<file path="src/rtl/lifo_buffer_if.sv">
//------------------------------------------------------------------------------
// Module   : lifo_buffer_if
// Purpose  : Operation and status bundle between a LIFO user and lifo_buffer.
// Revision : 1.0
//------------------------------------------------------------------------------
`default_nettype none

interface lifo_buffer_if #(
  parameter int ADDR_WIDTH = 4,
  parameter int DATA_WIDTH = 8
);
  logic                  push_i;
  logic                  pop_i;
  logic                  flush_i;
  logic                  clear_err_i;
  logic [DATA_WIDTH-1:0] write_data_i;
  logic [DATA_WIDTH-1:0] top_o;
  logic [ADDR_WIDTH:0]   count_o;
  logic                  empty_o;
  logic                  full_o;
  logic                  almost_full_o;
  logic                  overflow_o;
  logic                  underflow_o;

  modport master (
    output push_i, pop_i, flush_i, clear_err_i, write_data_i,
    input  top_o, count_o, empty_o, full_o, almost_full_o, overflow_o, underflow_o
  );

  modport slave (
    input  push_i, pop_i, flush_i, clear_err_i, write_data_i,
    output top_o, count_o, empty_o, full_o, almost_full_o, overflow_o, underflow_o
  );
endinterface

`default_nettype wire

</file>
<file path="src/rtl/lifo_buffer.sv">
//------------------------------------------------------------------------------
// Module   : lifo_buffer
// Purpose  : Parametrised LIFO stack with replace-top, flush, almost-full and
//            sticky overflow/underflow flags.
// Revision : 1.0
//------------------------------------------------------------------------------
`default_nettype none

module lifo_buffer #(
  parameter int ADDR_WIDTH = 4,
  parameter int DATA_WIDTH = 8,
  parameter int AF_THRESH  = 2**ADDR_WIDTH - 2
) (
  input  wire logic        clk_i,
  input  wire logic        reset_i,
  lifo_buffer_if.slave     lifo
);

  localparam int DEPTH = 2**ADDR_WIDTH;
  localparam int CW    = ADDR_WIDTH + 1;

  localparam logic [CW-1:0] C_ONE      = CW'(1);
  localparam logic [CW-1:0] C_FULL_LVL = CW'(DEPTH);
  localparam logic [CW-1:0] C_AF_LVL   = CW'(AF_THRESH);

  logic [DATA_WIDTH-1:0] mem_q [DEPTH];
  logic [CW-1:0]         count_q, count_d;
  logic                  ovf_q, ovf_d;
  logic                  unf_q, unf_d;

  logic                  empty;
  logic                  full;
  logic                  push_op;
  logic                  pop_op;
  logic                  repl_op;
  logic                  ovf_set;
  logic                  unf_set;
  logic [ADDR_WIDTH-1:0] top_idx;
  logic [ADDR_WIDTH-1:0] wr_idx;

  assign empty = (count_q == '0);
  assign full  = (count_q == C_FULL_LVL);

  // Push+pop on an empty stack degenerates to a plain push.
  assign push_op = ~lifo.flush_i & lifo.push_i & (~lifo.pop_i | empty) & ~full;
  assign pop_op  = ~lifo.flush_i & lifo.pop_i & ~lifo.push_i & ~empty;
  assign repl_op = ~lifo.flush_i & lifo.push_i & lifo.pop_i & ~empty;
  assign ovf_set = ~lifo.flush_i & lifo.push_i & ~lifo.pop_i & full;
  assign unf_set = ~lifo.flush_i & lifo.pop_i & ~lifo.push_i & empty;

  // Low bits of count-1 wrap to DEPTH-1 when full, which is the correct top.
  assign top_idx = count_q[ADDR_WIDTH-1:0] - ADDR_WIDTH'(1);
  assign wr_idx  = repl_op ? top_idx : count_q[ADDR_WIDTH-1:0];

  always_comb begin
    count_d = count_q;
    if (lifo.flush_i) begin
      count_d = '0;
    end else if (push_op) begin
      count_d = count_q + C_ONE;
    end else if (pop_op) begin
      count_d = count_q - C_ONE;
    end
  end

  assign ovf_d = ovf_set | (ovf_q & ~lifo.clear_err_i);
  assign unf_d = unf_set | (unf_q & ~lifo.clear_err_i);

  always_ff @(posedge clk_i or posedge reset_i) begin
    if (reset_i) begin
      count_q <= '0;
      ovf_q   <= 1'b0;
      unf_q   <= 1'b0;
    end else begin
      count_q <= count_d;
      ovf_q   <= ovf_d;
      unf_q   <= unf_d;
    end
  end

  always_ff @(posedge clk_i) begin
    if (push_op | repl_op) begin
      mem_q[wr_idx] <= lifo.write_data_i;
    end
  end

  assign lifo.top_o         = empty ? '0 : mem_q[top_idx];
  assign lifo.count_o       = count_q;
  assign lifo.empty_o       = empty;
  assign lifo.full_o        = full;
  assign lifo.almost_full_o = (count_q >= C_AF_LVL);
  assign lifo.overflow_o    = ovf_q;
  assign lifo.underflow_o   = unf_q;

endmodule

`default_nettype wire

</file>
<file path="src/flat_wrapper.sv">
// flat-port wrapper written by rule: the top's interface ports become plain ports
module lifo_buffer_flat 
#(
  parameter int ADDR_WIDTH = 4,
  parameter int DATA_WIDTH = 8,
  parameter int AF_THRESH  = 2**ADDR_WIDTH - 2
)
  (clk_i, reset_i, lifo_push_i, lifo_pop_i, lifo_flush_i, lifo_clear_err_i, lifo_write_data_i, lifo_top_o, lifo_count_o, lifo_empty_o, lifo_full_o, lifo_almost_full_o, lifo_overflow_o, lifo_underflow_o);
  lifo_buffer_if #(.ADDR_WIDTH(ADDR_WIDTH), .DATA_WIDTH(DATA_WIDTH)) lifo_i ();
  input  wire logic clk_i;
  input  wire logic reset_i;
  input wire logic [$bits(lifo_i.push_i)-1:0] lifo_push_i;
  input wire logic [$bits(lifo_i.pop_i)-1:0] lifo_pop_i;
  input wire logic [$bits(lifo_i.flush_i)-1:0] lifo_flush_i;
  input wire logic [$bits(lifo_i.clear_err_i)-1:0] lifo_clear_err_i;
  input wire logic [$bits(lifo_i.write_data_i)-1:0] lifo_write_data_i;
  output wire logic [$bits(lifo_i.top_o)-1:0] lifo_top_o;
  output wire logic [$bits(lifo_i.count_o)-1:0] lifo_count_o;
  output wire logic [$bits(lifo_i.empty_o)-1:0] lifo_empty_o;
  output wire logic [$bits(lifo_i.full_o)-1:0] lifo_full_o;
  output wire logic [$bits(lifo_i.almost_full_o)-1:0] lifo_almost_full_o;
  output wire logic [$bits(lifo_i.overflow_o)-1:0] lifo_overflow_o;
  output wire logic [$bits(lifo_i.underflow_o)-1:0] lifo_underflow_o;
  assign lifo_i.push_i = lifo_push_i;
  assign lifo_i.pop_i = lifo_pop_i;
  assign lifo_i.flush_i = lifo_flush_i;
  assign lifo_i.clear_err_i = lifo_clear_err_i;
  assign lifo_i.write_data_i = lifo_write_data_i;
  assign lifo_top_o = lifo_i.top_o;
  assign lifo_count_o = lifo_i.count_o;
  assign lifo_empty_o = lifo_i.empty_o;
  assign lifo_full_o = lifo_i.full_o;
  assign lifo_almost_full_o = lifo_i.almost_full_o;
  assign lifo_overflow_o = lifo_i.overflow_o;
  assign lifo_underflow_o = lifo_i.underflow_o;
  lifo_buffer #(.ADDR_WIDTH(ADDR_WIDTH), .DATA_WIDTH(DATA_WIDTH), .AF_THRESH(AF_THRESH)) u_core (.clk_i(clk_i), .reset_i(reset_i), .lifo(lifo_i));
endmodule
</file>
<file path="config.mk">
export PLATFORM = ihp-sg13g2
export DESIGN_NAME = lifo_buffer_flat
export DESIGN_NICKNAME = d
export VERILOG_FILES = /design/src/rtl/lifo_buffer_if.sv /design/src/rtl/lifo_buffer.sv /design/src/flat_wrapper.sv
export SDC_FILE = /design/constraint.sdc
export NUM_CORES = 1
export LEC_CHECK = 0
export ABC_CLOCK_PERIOD_IN_PS = 3100
export CORE_ASPECT_RATIO = 1.5
export CORE_MARGIN = 22
export CORE_UTILIZATION = 60
export DETAILED_ROUTE_END_ITERATION = 10
export DONT_BUFFER_PORTS = 1
export MAX_ROUTING_LAYER = Metal4
export PLACE_DENSITY = 0.87
export SYNTH_ARGS = -nofsm -noshare
export SYNTH_HDL_FRONTEND = slang
export SYNTH_SLANG_ARGS = --single-unit
</file>
<file path="constraint.sdc">
create_clock -name clk_i -period 3.1 [get_ports clk_i]
set_input_delay 0 -clock clk_i [delete_from_list [all_inputs] [get_ports clk_i]]
set_output_delay 0 -clock clk_i [all_outputs]
set_load 0.005 [all_outputs]
</file>
## Word level (Yosys, flattened, before mapping)

Memory sizes are Yosys's and may differ from the RTL's.
Cells that the tools add are included.
W data, S select, Z words.

- Register bits: 7
- Bits in writable memories: 128
- Memories kept: 1

- Add/subtract/negate cells: 3
- Magnitude comparators: 1
- Eq/ne operators: 1
- Multiplexer cells: 7
- Bitwise gates (word level): 23
- Reductions and logical operators: 2

Memory list:

| name | words | bits a word | rd ports | clocked after Yosys merged registers in | wr ports | RTL line | text |
|---|---|---|---|---|---|---|---|
| u_core.mem_q | 16 | 8 | 1 | 0 | 1 | lifo_buffer.sv:26 | `logic [DATA_WIDTH-1:0] mem_q [DEPTH];` |

Operators with widths:

| cell | number |
|---|---|
| $mux W5 | 3 |
| $and A1 B1 Y1 | 13 |
| $mux W8 | 1 |
| $not A1 Y1 | 6 |
| $add A5 B1 Y5 const B | 1 |
| $eq A5 B5 Y1 const B | 1 |
| $ge A5 B4 Y1 const B | 1 |
| $logic_not A5 Y1 | 1 |
| $sub A5 B1 Y5 const B | 1 |
| $mux W4 | 1 |
| $or A1 B1 Y1 | 4 |
| $sub A4 B1 Y4 const B | 1 |
| $reduce_bool A3 Y1 | 1 |
| $mux W1 | 2 |

## Longest topological paths before layout

Gate-level depths: netlist of run 1.

- Word-level depth: 7
- Gate-level depth with buffers: 9
- Depth with buffers taken out: 5

## Worst setup path before layout of run 1

Ideal clock, no wire load.

- Kind: reg2reg
- Start: reg u_core.count_q[0] (netlist: u_core.lifo.count_o[0])
- End: mem u_core.mem_q[4][0]
- Data arrival time: 1.170 ns
- Data required time: 2.978 ns
- Setup slack: 1.807 ns
- Stages on the path, launching flop included: 10
- Period minus slack after synthesis: 1.293 ns
- Cells stage by stage: dfrbpq_1 -> buf_4 -> or2_1 -> buf_1 -> buf_2 -> nor4_1 -> a22oi_1 -> nor2_1 -> buf_2 -> mux2_1

- Word-level cells in the longest chain between the ends: 7
- Elaborated cells on any way between the ends: 13

RTL lines:

| element | RTL line | text |
|---|---|---|
| start, declared | lifo_buffer.sv:27 | `logic [CW-1:0] count_q, count_d;` |
| start signal, assigned | lifo_buffer.sv:75 | `count_q <= count_d;` |
| $logic_not A5 Y1 | lifo_buffer.sv:41 | `assign empty = (count_q == '0);` |
| $or A1 B1 Y1 | lifo_buffer.sv:45 | `assign push_op = ~lifo.flush_i & lifo.push_i & (~lifo.pop_i \| empty) & ~full;` |
| $and A1 B1 Y1 (2 in a row) | lifo_buffer.sv:45 |  |
| $or A1 B1 Y1 | lifo_buffer.sv:82 | `if (push_op \| repl_op) begin` |
| $mux W1 | lifo_buffer.sv:82 |  |
| $mux W1 (implied by the code) | lifo_buffer.sv:83 | `mem_q[wr_idx] <= lifo.write_data_i;` |
| end, declared | lifo_buffer.sv:26 |  |

Parallel ways exist; a longest one is shown, timed or not.

## Worst setup path in the final report of run 1

- Start: reg u_core.count_q[2] (netlist: u_core.lifo.count_o[2])
- End: reg u_core.count_q[3] (netlist: u_core.lifo.count_o[3])

- Word-level cells in the longest chain between the ends: 6
- Elaborated cells on any way between the ends: 14

RTL lines:

| element |
|---|
| branches (longest 6 deep; another with $sub A5 B1 Y5) |

Several ways; the timed one is not identified. The select of a mux whose other input is x is not followed.
A chain may end at the register's enable or synchronous reset.

==> impl_results.md, run 1 <==
* Bufs on Longest Clock Path at 3
* Std-Cell Rows at 46
* Metal3 routed WL at 10.7 mm
* DP Wirelength at ~18 mm
* Syn. warnings at 1
* Setup violations, final at 0
* Placeable Area at about 0.02 sq mm
* Setup TNS at 0 ns
* Die Height at 219 microns
* PortBufs at 0
* Initial Utilization at about three fifths
* WP data arrival at ~2.7 ns
* Max-slew violation count at 0
* First-pass GRT wire length at ~40 mm
* Avg Cell Area, Syn at roughly 21 sq um
* Hold path startpoint: lifo_flush_i
* R2R Path End: u_core.lifo.count_o[3]$_DFFE_PP0P_
* Nets at roughly 770
* R2r setup slk at approximately 0.63 ns
* Critical Path Sink Type: flip-flop
* Root cell of the clock tree: buf_8
* Worst Hold Path EP: u_core.lifo.count_o[4]$_DFFE_PP0P_
* Max Cap Viol at 0
* DRC violations left at 0
* Synth top area cells: dfrbpq_1, mux2_1, mux4_1, buf_1, a21oi_1
* Reg-to-reg startpoint: u_core.lifo.count_o[2]$_DFFE_PP0P_
* Synth unique cells at 32
* Register area share after synthesis at 54.1%
* Max-fanout violation count at 1
* DRT Wirelength at 26.9 mm
* Die width at between 150 and 200 microns
* Number of antenna diodes at 0
* Final non-filler cell total at between 700 and 800
* Req. time, crit path at roughly 3.4 ns
* All-Layer GR Usage at ~14%
* TritonCTS buffer count at 49
* Pwr per Cell Area at between 400 and 500 mW/mm^2
* GRT overflow at 0
* Peak VDD IR at a little under 5 mV
* Status: finished with violations
* Worst hold stages at 4
* CTS H-tree depth at 5
* Placed Cells at about 670
* Via count at between 5k and 6k
* Fin crit period at 2.47 ns
* CP Class: reg -> reg
* Filler cell count at slightly below 800
* Area leader, netlist: dfrbpq_1
* # Taps at 0
* Pin count of the biggest net entering global routing at 17
* Multi-input gate area at around 0.005 sq mm
* Metal4 WL post-DR at 2.81 mm
* Worst Reg-to-Reg Cells at 9
* Post-Syn Area at 0.0122 sq mm
* CP Max Fanout at 8
* Failing checks: max-fanout violations
* Primary FF master, synth: dfrbpq_1
* Clk pin slew, worst setup/hold paths at roughly 0.02 ns
* Clock latency on the worst-skew pair at between 0.3 and 0.4 ns
* Hold Vio Cnt, Final at 0
* Vias/cell at around 7.0
* Num Clock Sinks at around 140
* Wl on Metal2 at roughly 13 mm
* FMAX at ~400 MHz
* FF+latch count, synth at around 140
* Routability cong. at approximately 0.7
* Period utilization at approximately 80%
* Initial antenna violation count at 0
* Sequential Area at between 0.006 and 0.007 sq mm
* Hold WC Path Type: in -> reg
* Die ar. at around 0.035 sq mm
* Share of cells above drive strength 1 at ~6.9%
* CP Launch Type: flip-flop
* Slew @ Worst Pin at roughly 0.84 ns
* Initial DRC count at between 500 and 600
* RSZ-0062 raised after global routing: false
* Number of global-route vias before repair at between 5k and 6k
* Post-route ant nets at 0
* Drt pass-1 iters at 5
* Synth cell count leaders: dfrbpq_1, mux2_1, buf_1
* CTS tree: done
* Worst relative slew slack at approximately two thirds
* Lkg Pwr at around 460 nW
* Area Growth Syn to Fin at 21.0%
* Cells after Synth at 570
* Share of the synthesized area in the top cell type at 54.1%
* Avg WL per Cell at around 36 microns
* Clk_skew at 0.0116 ns
* I/O Pins at 32
==> how the worst max path moves through the flow <==
stage                                             startpoint  slack, ns                                 end  cells after the start
after detailed placement  u_core.lifo.count_o[1]$_DFFE_PP0P_       1.06        u_core.mem_q[0][7]$_DFFE_PP_                      7
after global routing      u_core.lifo.count_o[2]$_DFFE_PP0P_       0.54  u_core.lifo.count_o[3]$_DFFE_PP0P_                      9
after CTS                 u_core.lifo.count_o[2]$_DFFE_PP0P_       0.74  u_core.lifo.count_o[3]$_DFFE_PP0P_                      9
after global placement    u_core.lifo.count_o[1]$_DFFE_PP0P_       1.08        u_core.mem_q[6][0]$_DFFE_PP_                      7
final                     u_core.lifo.count_o[2]$_DFFE_PP0P_       0.63  u_core.lifo.count_o[3]$_DFFE_PP0P_                      9
after floorplan           u_core.lifo.count_o[0]$_DFFE_PP0P_       1.81        u_core.mem_q[4][0]$_DFFE_PP_                      9
==> routing by layer <==
metal	vias up	share of wire (%)	global-route usage (%)
Metal4	0	10	1.84
Metal2	2486	50	26.3
Metal1	2414	-	-
Metal3	379	40	14.4
Metal5	-	0	-
==> power breakdown <==
group          internal [W]  switching (W)
logic              0.000666       0.000691
registers           0.00310       0.000219
clock network       0.00154       0.000667
==> state kept, by name, summed over array words and instances (netlist names) <==
name / cells
u_core.lifo.underflow_o: 1
u_core.mem_q: 128
u_core.lifo.count_o: 5
u_core.lifo.overflow_o: 1
==> critical path: stages, from the launching register on <==
cell and delay [ns]:
dfrbpq_1 0.24, buf_1 0.18, buf_1 0.22, nor3_2 0.37, nand3_1 0.16, a22oi_1 0.17, nand3_1 0.12, dlygate4sd3_1 0.40
a21oi_1 0.09, dlygate4sd3_1 0.40
==> stage by stage <==
step,setup slack (ns),hold slack (ns),instance area [sq um],util (%),power [W]
floorplan,1.81,0.0809,13200,-,0.00424
global placement,1.08,0.0585,12900,63.7,0.00454
detailed placement,1.06,0.0570,12900,63.7,0.00459
CTS,0.739,0.0154,14700,72.6,0.00683
global route,0.539,0.0347,14800,73.2,0.00710
finish,0.628,0.0163,14800,73.2,0.00688
==> placed cells by master, fill, tap and decap left out, drive strengths merged, types with 2 or more instances in the layout <==
master | Yosys | routed
nor3 | 15 | 15
o21ai | 25 | 25
tiehi | 1 | 128
inv | 14 | 21
or4 | 2 | 2
nor2b | 9 | 9
dfrbpq | 135 | 135
and2 | 10 | 10
buf | 60 | 97
xnor2 | 4 | 4
nor4 | 4 | 4
a21oi | 30 | 30
a22oi | 17 | 17
a221oi | 13 | 13
and3 | 2 | 2
mux2 | 135 | 135
dlygate4sd3 | 0 | 16
mux4 | 15 | 15
nand3 | 14 | 14
nand2b | 14 | 14
nor2 | 30 | 30
or3 | 2 | 2
nand2 | 15 | 15
==> kinds of logic (layout without fill, tap and decap cells) <==
kind of cell / count (synthesis) / after routing / synth area share, %
xor gates and xnor gates: 4 / 4 / 0.475
buffers and inverters: 74 / 134 / 4.79
AOI/OAI and AO/OA: 86 / 86 / 7.23
muxes: 150 / 150 / 24.7
and+or+nand+nor: 120 / 120 / 8.66
DFF: 135 / 135 / 54.1
other: 1 / 128 / 0.0593
==> repair_timing <==
| action | in CTS | in global routing |
|---|---|---|
| setup buffers | 0 | 0 |
| hold buffers | 16 | 0 |
| endpoints found under the hold margin | 142 | 0 |
| resized for setup | 0 | 0 |
==> area by class of cell <==
| class | count | share of cell area [%] |
|---|---|---|
| Sequential cell | 135 | 44.7 |
| Multi-Input combinational cell | 360 | 34.0 |
| Clock buffer | 49 | 10.2 |
| Tie cell | 128 | 6.28 |
| Timing Repair Buffer | 64 | 4.12 |
| Inverter | 14 | 0.515 |
| Clock inverter | 7 | 0.258 |
No activity file was read; power rests on OpenSTA's default activity.
==> run 2, diff against run 1 <==
--- a/config.mk
+++ b/config.mk
@@ -5,7 +5,7 @@
 export SDC_FILE = /design/constraint.sdc
 export NUM_CORES = 1
 export LEC_CHECK = 0
-export ABC_CLOCK_PERIOD_IN_PS = 3100
+export ABC_CLOCK_PERIOD_IN_PS = 2300
 export CORE_ASPECT_RATIO = 1.5
 export CORE_MARGIN = 22
 export CORE_UTILIZATION = 60
==> constraint.sdc (replaced) <==
create_clock -name clk_i -period 2.3 [get_ports clk_i]
set_input_delay 0 -clock clk_i [delete_from_list [all_inputs] [get_ports clk_i]]
set_output_delay 0 -clock clk_i [all_outputs]
set_load 0.005 [all_outputs]
==> run 2 against run 1 <==
- the run still ends with max-fanout violations unresolved
- total power increased by 35%
- non-clock buffer count rose by 11
- combinational power is 36% higher
- critical path type is now reg -> out
- largest cell class unchanged
==> impl_results.md, run 2 (same netlist as run 1, synthesis figures left out) <==
* DRC violations left at 0
* R2R Path End: u_core.lifo.count_o[2]$_DFFE_PP0P_
* Std-Cell Rows at 46
* Die ar. at 0.0351 sq mm
* Hold Vio Cnt, Final at 0
* Die Height at roughly 220 microns
* Multi-input gate area at 0.00502 sq mm
* Reg-to-reg startpoint: u_core.lifo.count_o[1]$_DFFE_PP0P_
* Setup violations, final at 0
* Status: finished with violations
* I/O Pins at 32
* Number of global-route vias before repair at between 5k and 6k
* Max Cap Viol at 0
* Initial DRC count at approximately 530
* Period utilization at 92.7%
* Placeable Area at around 0.020 sq mm
* Critical Path Sink Type: primary output
* CP Launch Type: flip-flop
* Initial Utilization at between 60% and 70%
* GRT overflow at 0
* Clk pin slew, worst setup/hold paths at ~0.02 ns
* Lkg Pwr at about 460 nW
* Drt pass-1 iters at 5
* # Taps at 0
* Routability cong. at roughly 0.66
* Post-route ant nets at 0
* Max-fanout violation count at 1
* Root cell of the clock tree: buf_8
* TritonCTS buffer count at 49
* Nets at slightly below 800
* Peak VDD IR at 7.50 mV
* Setup repair bufs after CTS at 0
* DP Wirelength at approximately 18 mm
* All-Layer GR Usage at 14.2%
* Max FFs per register at 128
* Num Clock Sinks at ~140
* Avg WL per Cell at ~35 microns
* Fin crit period at ~2.1 ns
* Sequential Area at around 0.0066 sq mm
* CP Max Fanout at 8
* Pin count of the biggest net entering global routing at 17
* R2r setup slk at about 0.32 ns
* Clock latency on the worst-skew pair at around 0.37 ns
* First-pass GRT wire length at 39.5 mm
* DRT Wirelength at about 27 mm
* Vias/cell at ~7.0
* RSZ-0062 raised after global routing: false
* Filler cell count at about 760
* Failing checks: max-fanout violations
* Worst hold stages at 4
* Hold WS at approximately 0.021 ns
* CP Class: reg -> out
* Hold WC Path Type: in -> reg
* Req. time, crit path at between 2 and 2.5 ns
* Via count at approximately 5.4k
* PortBufs at 0
* Placed Cells at ~700
* Hold path startpoint: lifo_push_i
* Most frequent cells in the layout: mux2_1, dfrbpq_1, tiehi
* Pwr per Cell Area at between 600 and 700 mW/mm^2
* Number of antenna diodes at 0
* CTS tree: done
* Slew @ Worst Pin at about 0.6 ns
* Max-slew violation count at 0
* Worst Reg-to-Reg Cells at 8
* Bufs on Longest Clock Path at 3
* Worst relative slew slack at 76.3%
* Area Growth Syn to Fin at 21.6%
* Setup TNS at 0 ns
* Register name with the most flops: u_core.mem_q
* Clk_skew at 0.00725 ns
* Worst Hold Path EP: u_core.lifo.count_o[4]$_DFFE_PP0P_
* Final non-filler cell total at 768
* Initial antenna violation count at 0
* Share of cells above drive strength 1 at roughly 7.3%
* Die width at between 150 and 200 microns
* CTS H-tree depth at 5
* FMAX at 469 MHz
* WP data arrival at about 2.1 ns
## run 2: changes by cell type in the layout (fill, tap and decap cells not counted)
cell	before	now
buf_1	48	56
dlygate4sd3_1	16	15
buf_2	0	4
## run 2: report_power, final
part	switching (W)	total, W	internal (W)
clock	0.000869	0.00294	0.00207
sequential	0.000292	0.00447	0.00418
combinational	0.000949	0.00185	0.000905
## run 2: timing repair
action / 4_1_cts / 5_1_grt
gates resized for setup: 0 / 1
setup endpoints to repair: 0 / 2
hold buffers: 15 / 0
endpoints found under the hold margin: 142 / 0
## run 2: per-stage QoR
stage	instance area [sq um]	setup slack, ns	total power, W	util, %
global route	14900	0.0467	0.00955	73.6
floorplan	13200	1.01	0.00571	-
global placement	13000	0.499	0.00608	64.2
CTS	14800	0.128	0.00919	73.1
finish	14900	0.169	0.00926	73.6
detailed placement	13000	0.439	0.00617	64.2
## run 2: critical path, cell delays in order, from the launching register on
cell      delay, ns
dfrbpq_1       0.22
buf_1          0.13
buf_1          0.21
nor3_2         0.37
xnor2_1        0.44
nand3_1        0.19
a21oi_1        0.20
## run 2: metal layers
layer	global-route usage [%]	routed length, microns	vias to the layer above
Metal1	-	-	2432
Metal2	27.4	13900	2547
Metal3	13.7	10200	377
Metal4	1.62	2990	0
Metal5	-	0	-
## run 2: worst max path at each step
stage,start,to,slack (ns),cells past startpoint
2_1_floorplan,u_core.lifo.count_o[0]$_DFFE_PP0P_,u_core.mem_q[4][0]$_DFFE_PP_,1.01,9
6_report,u_core.lifo.count_o[0]$_DFFE_PP0P_,lifo_top_o[5],0.17,6
3_5_place_dp,u_core.lifo.count_o[2]$_DFFE_PP0P_,u_core.mem_q[7][2]$_DFFE_PP_,0.44,7
5_1_grt,u_core.lifo.count_o[1]$_DFFE_PP0P_,lifo_top_o[3],0.05,9
4_1_cts,u_core.lifo.count_o[1]$_DFFE_PP0P_,lifo_top_o[5],0.13,9
3_3_place_gp,u_core.lifo.count_o[3]$_DFFE_PP0P_,u_core.mem_q[7][2]$_DFFE_PP_,0.50,6
## run 2: cell type report
cell class                 count  area share, %
inverter                      14          0.512
clock buffer                  49           10.1
sequential                   135           44.5
timing repair buffer          75           4.62
multi-input combinational    360           33.8
clock inverter                 7          0.256
tie                          128           6.25
==> run 3, diff against run 2 <==
--- a/config.mk
+++ b/config.mk
@@ -9,6 +9,7 @@
 export CORE_ASPECT_RATIO = 1.5
 export CORE_MARGIN = 22
 export CORE_UTILIZATION = 60
+export CTS_BUF_LIST = sg13g2_buf_4
 export DETAILED_ROUTE_END_ITERATION = 10
 export DONT_BUFFER_PORTS = 1
 export MAX_ROUTING_LAYER = Metal4
==> run 3 against run 2 <==
- clock power down 52%
- the flow still finishes with violations (max-fanout violations)
- core utilization down 3.7 points
- wire length down 7.3%
- cell area down 5.0%
- largest cell class unchanged
- clock skew up 0.0022 ns
- highest routed layer unchanged
==> impl_results.md, run 3 (same netlist as run 1, synthesis figures left out) <==
* CTS tree: done
* Critical Path Sink Type: primary output
* Routability cong. at roughly 0.66
* Most frequent cells in the layout: mux2_1, dfrbpq_1, tiehi
* GR Util Metal3 at about an eighth
* Metal4 Usage GRT at roughly 1.3%
* Die Height at about 220 microns
* Max Cap Viol at 0
* Max FFs per register at approximately 130
* Failing checks: max-fanout violations
* DRC violations left at 0
* PortBufs at 0
* Vias/cell at between 6 and 7
* RSZ-0062 raised after global routing: false
* Slew @ Worst Pin at just under 0.6 ns
* Req. time, crit path at 2.30 ns
* Most crowded layer after global routing: Metal2
* CTS H-tree depth at 5
* Peak VDD IR at between 6 and 7 mV
* CP Launch Type: flip-flop
* Placeable Area at 0.0202 sq mm
* Number of global-route vias before repair at ~5.1k
* Std-Cell Rows at 46
* Hold Vio Cnt, Final at 0
* Via count at about 5.1k
* DP Wirelength at 17.6 mm
* All-Layer GR Usage at between 10% and 20%
* Root cell of the clock tree: buf_4
* WP data arrival at 2.12 ns
* Pwr per Cell Area at 543 mW/mm^2
* GRT Metal2 Usage at ~26%
* DRT Wirelength at 25.0 mm
* Period utilization at 92.3%
* Share of cells above drive strength 1 at 7.51%
* Number of antenna diodes at 0
* Initial antenna violation count at 0
* Pre-CTS WS at 0.439 ns
* Post-route ant nets at 0
* Die width at 161 microns
* Die ar. at between 0.03 and 0.04 sq mm
* FMAX at about 470 MHz
* Avg WL per Cell at roughly 32 microns
* PnR worst setup slack at roughly 0.18 ns
* Register name with the most flops: u_core.mem_q
* GRT overflow at 0
* Status: finished with violations
* Clk pin slew, worst setup/hold paths at roughly 0.03 ns
* Pin count of the biggest net entering global routing at 17
* Drt pass-1 iters at 5
* Worst relative slew slack at roughly 76%
* Setup violations, final at 0
* CP Class: reg -> out
* Initial Utilization at around three fifths
* Clk_skew at approximately 0.0095 ns
* First-pass GRT wire length at between 30 and 40 mm
* CP Max Fanout at 8
* Clock latency on the worst-skew pair at between 0.3 and 0.4 ns
* Num Clock Sinks at 135
* Area Growth Syn to Fin at 15.5%
* Lkg Pwr at between 400 and 500 nW
* Hold WC Path Type: in -> reg
* Initial DRC count at about 460
* I/O Pins at 32
* Setup TNS at 0 ns
* Fin crit period at roughly 2.1 ns
* Nets at 781
* Max-fanout violation count at 1
* TritonCTS buffer count at about 50
* Max-slew violation count at 0
* # Taps at 0
* Bufs on Longest Clock Path at 3
==> run 3: changes by cell type in the layout (fill, tap and decap cells not counted), sizes merged <==
| cell | before | now |
|---|---|---|
| buf | 109 | 111 |
| dlygate4sd3 | 15 | 17 |
==> run 3: final timing paths <==
check / startpoint / end / slack, ns / cells past startpoint
worst max-delay path: u_core.lifo.count_o[1]$_DFFE_PP0P_ / lifo_top_o[5] / 0.18 / 9
worst min register to register: u_core.lifo.underflow_o$_DFF_PP0_ / u_core.lifo.underflow_o$_DFF_PP0_ / 0.30 / 2
worst max register to register: u_core.lifo.count_o[2]$_DFFE_PP0P_ / u_core.mem_q[7][6]$_DFFE_PP_ / 0.36 / 7
max in group asynchronous: reset_i / u_core.lifo.count_o[0]$_DFFE_PP0P_ / 1.99 / 2
min in group asynchronous: reset_i / u_core.lifo.overflow_o$_DFF_PP0_ / 0.29 / 2
worst min-delay path: lifo_flush_i / u_core.lifo.count_o[4]$_DFFE_PP0P_ / 0.04 / 4
==> run 3: where the power goes <==
| group | switching, W | internal, W |
|---|---|---|
| Clock | 0.000620 | 0.000785 |
| Sequential | 0.000273 | 0.00417 |
| Combinational | 0.000897 | 0.000922 |
==> run 3: final cells by class <==
cell class / count / area [sq um]
Tie cell: 128 / 929
Timing Repair Buffer: 79 / 738
Clock buffer: 49 / 711
Multi-Input combinational cell: 360 / 5020
Inverter: 14 / 76.2
Fill cell: 872 / 6070
Clock inverter: 7 / 38.1
Sequential cell: 135 / 6610
==> run 3: metal layers <==
layer / share of wire, % / routed length, microns
Metal5: 0 / 0
Metal4: 11 / 2650
Metal3: 39 / 9820
Metal2: 50 / 12600
==> run 3: per-stage QoR <==
step                      total power [W]  util [%]  instances  cell area, sq um  hold WS [ns]
after CTS                         0.00762      69.3        754             14000        0.0123
after detailed placement          0.00617      64.2        681             13000        0.0621
after floorplan                   0.00571         -        697             13200        0.0809
final                             0.00767      70.0        772             14100        0.0418
after global routing              0.00797      70.0        772             14100        0.0208
after global placement            0.00608      64.2        681             13000        0.0580
==> run 3: critical path: stages, from the launching register on <==
cell and delay (ns):
dfrbpq_1 0.27, buf_2 0.16, buf_1 0.12, buf_1 0.21, buf_2 0.23, mux2_1 0.21, a22oi_1 0.12, a21oi_1 0.11
a22oi_1 0.15, a21oi_1 0.15
==> run 3: timing repair <==
action	4_1_cts	5_1_grt
hold endpoints to repair	142	0
setup endpoints to repair	0	3
setup buffers	0	2
hold buffers	17	0
resized for setup	0	1
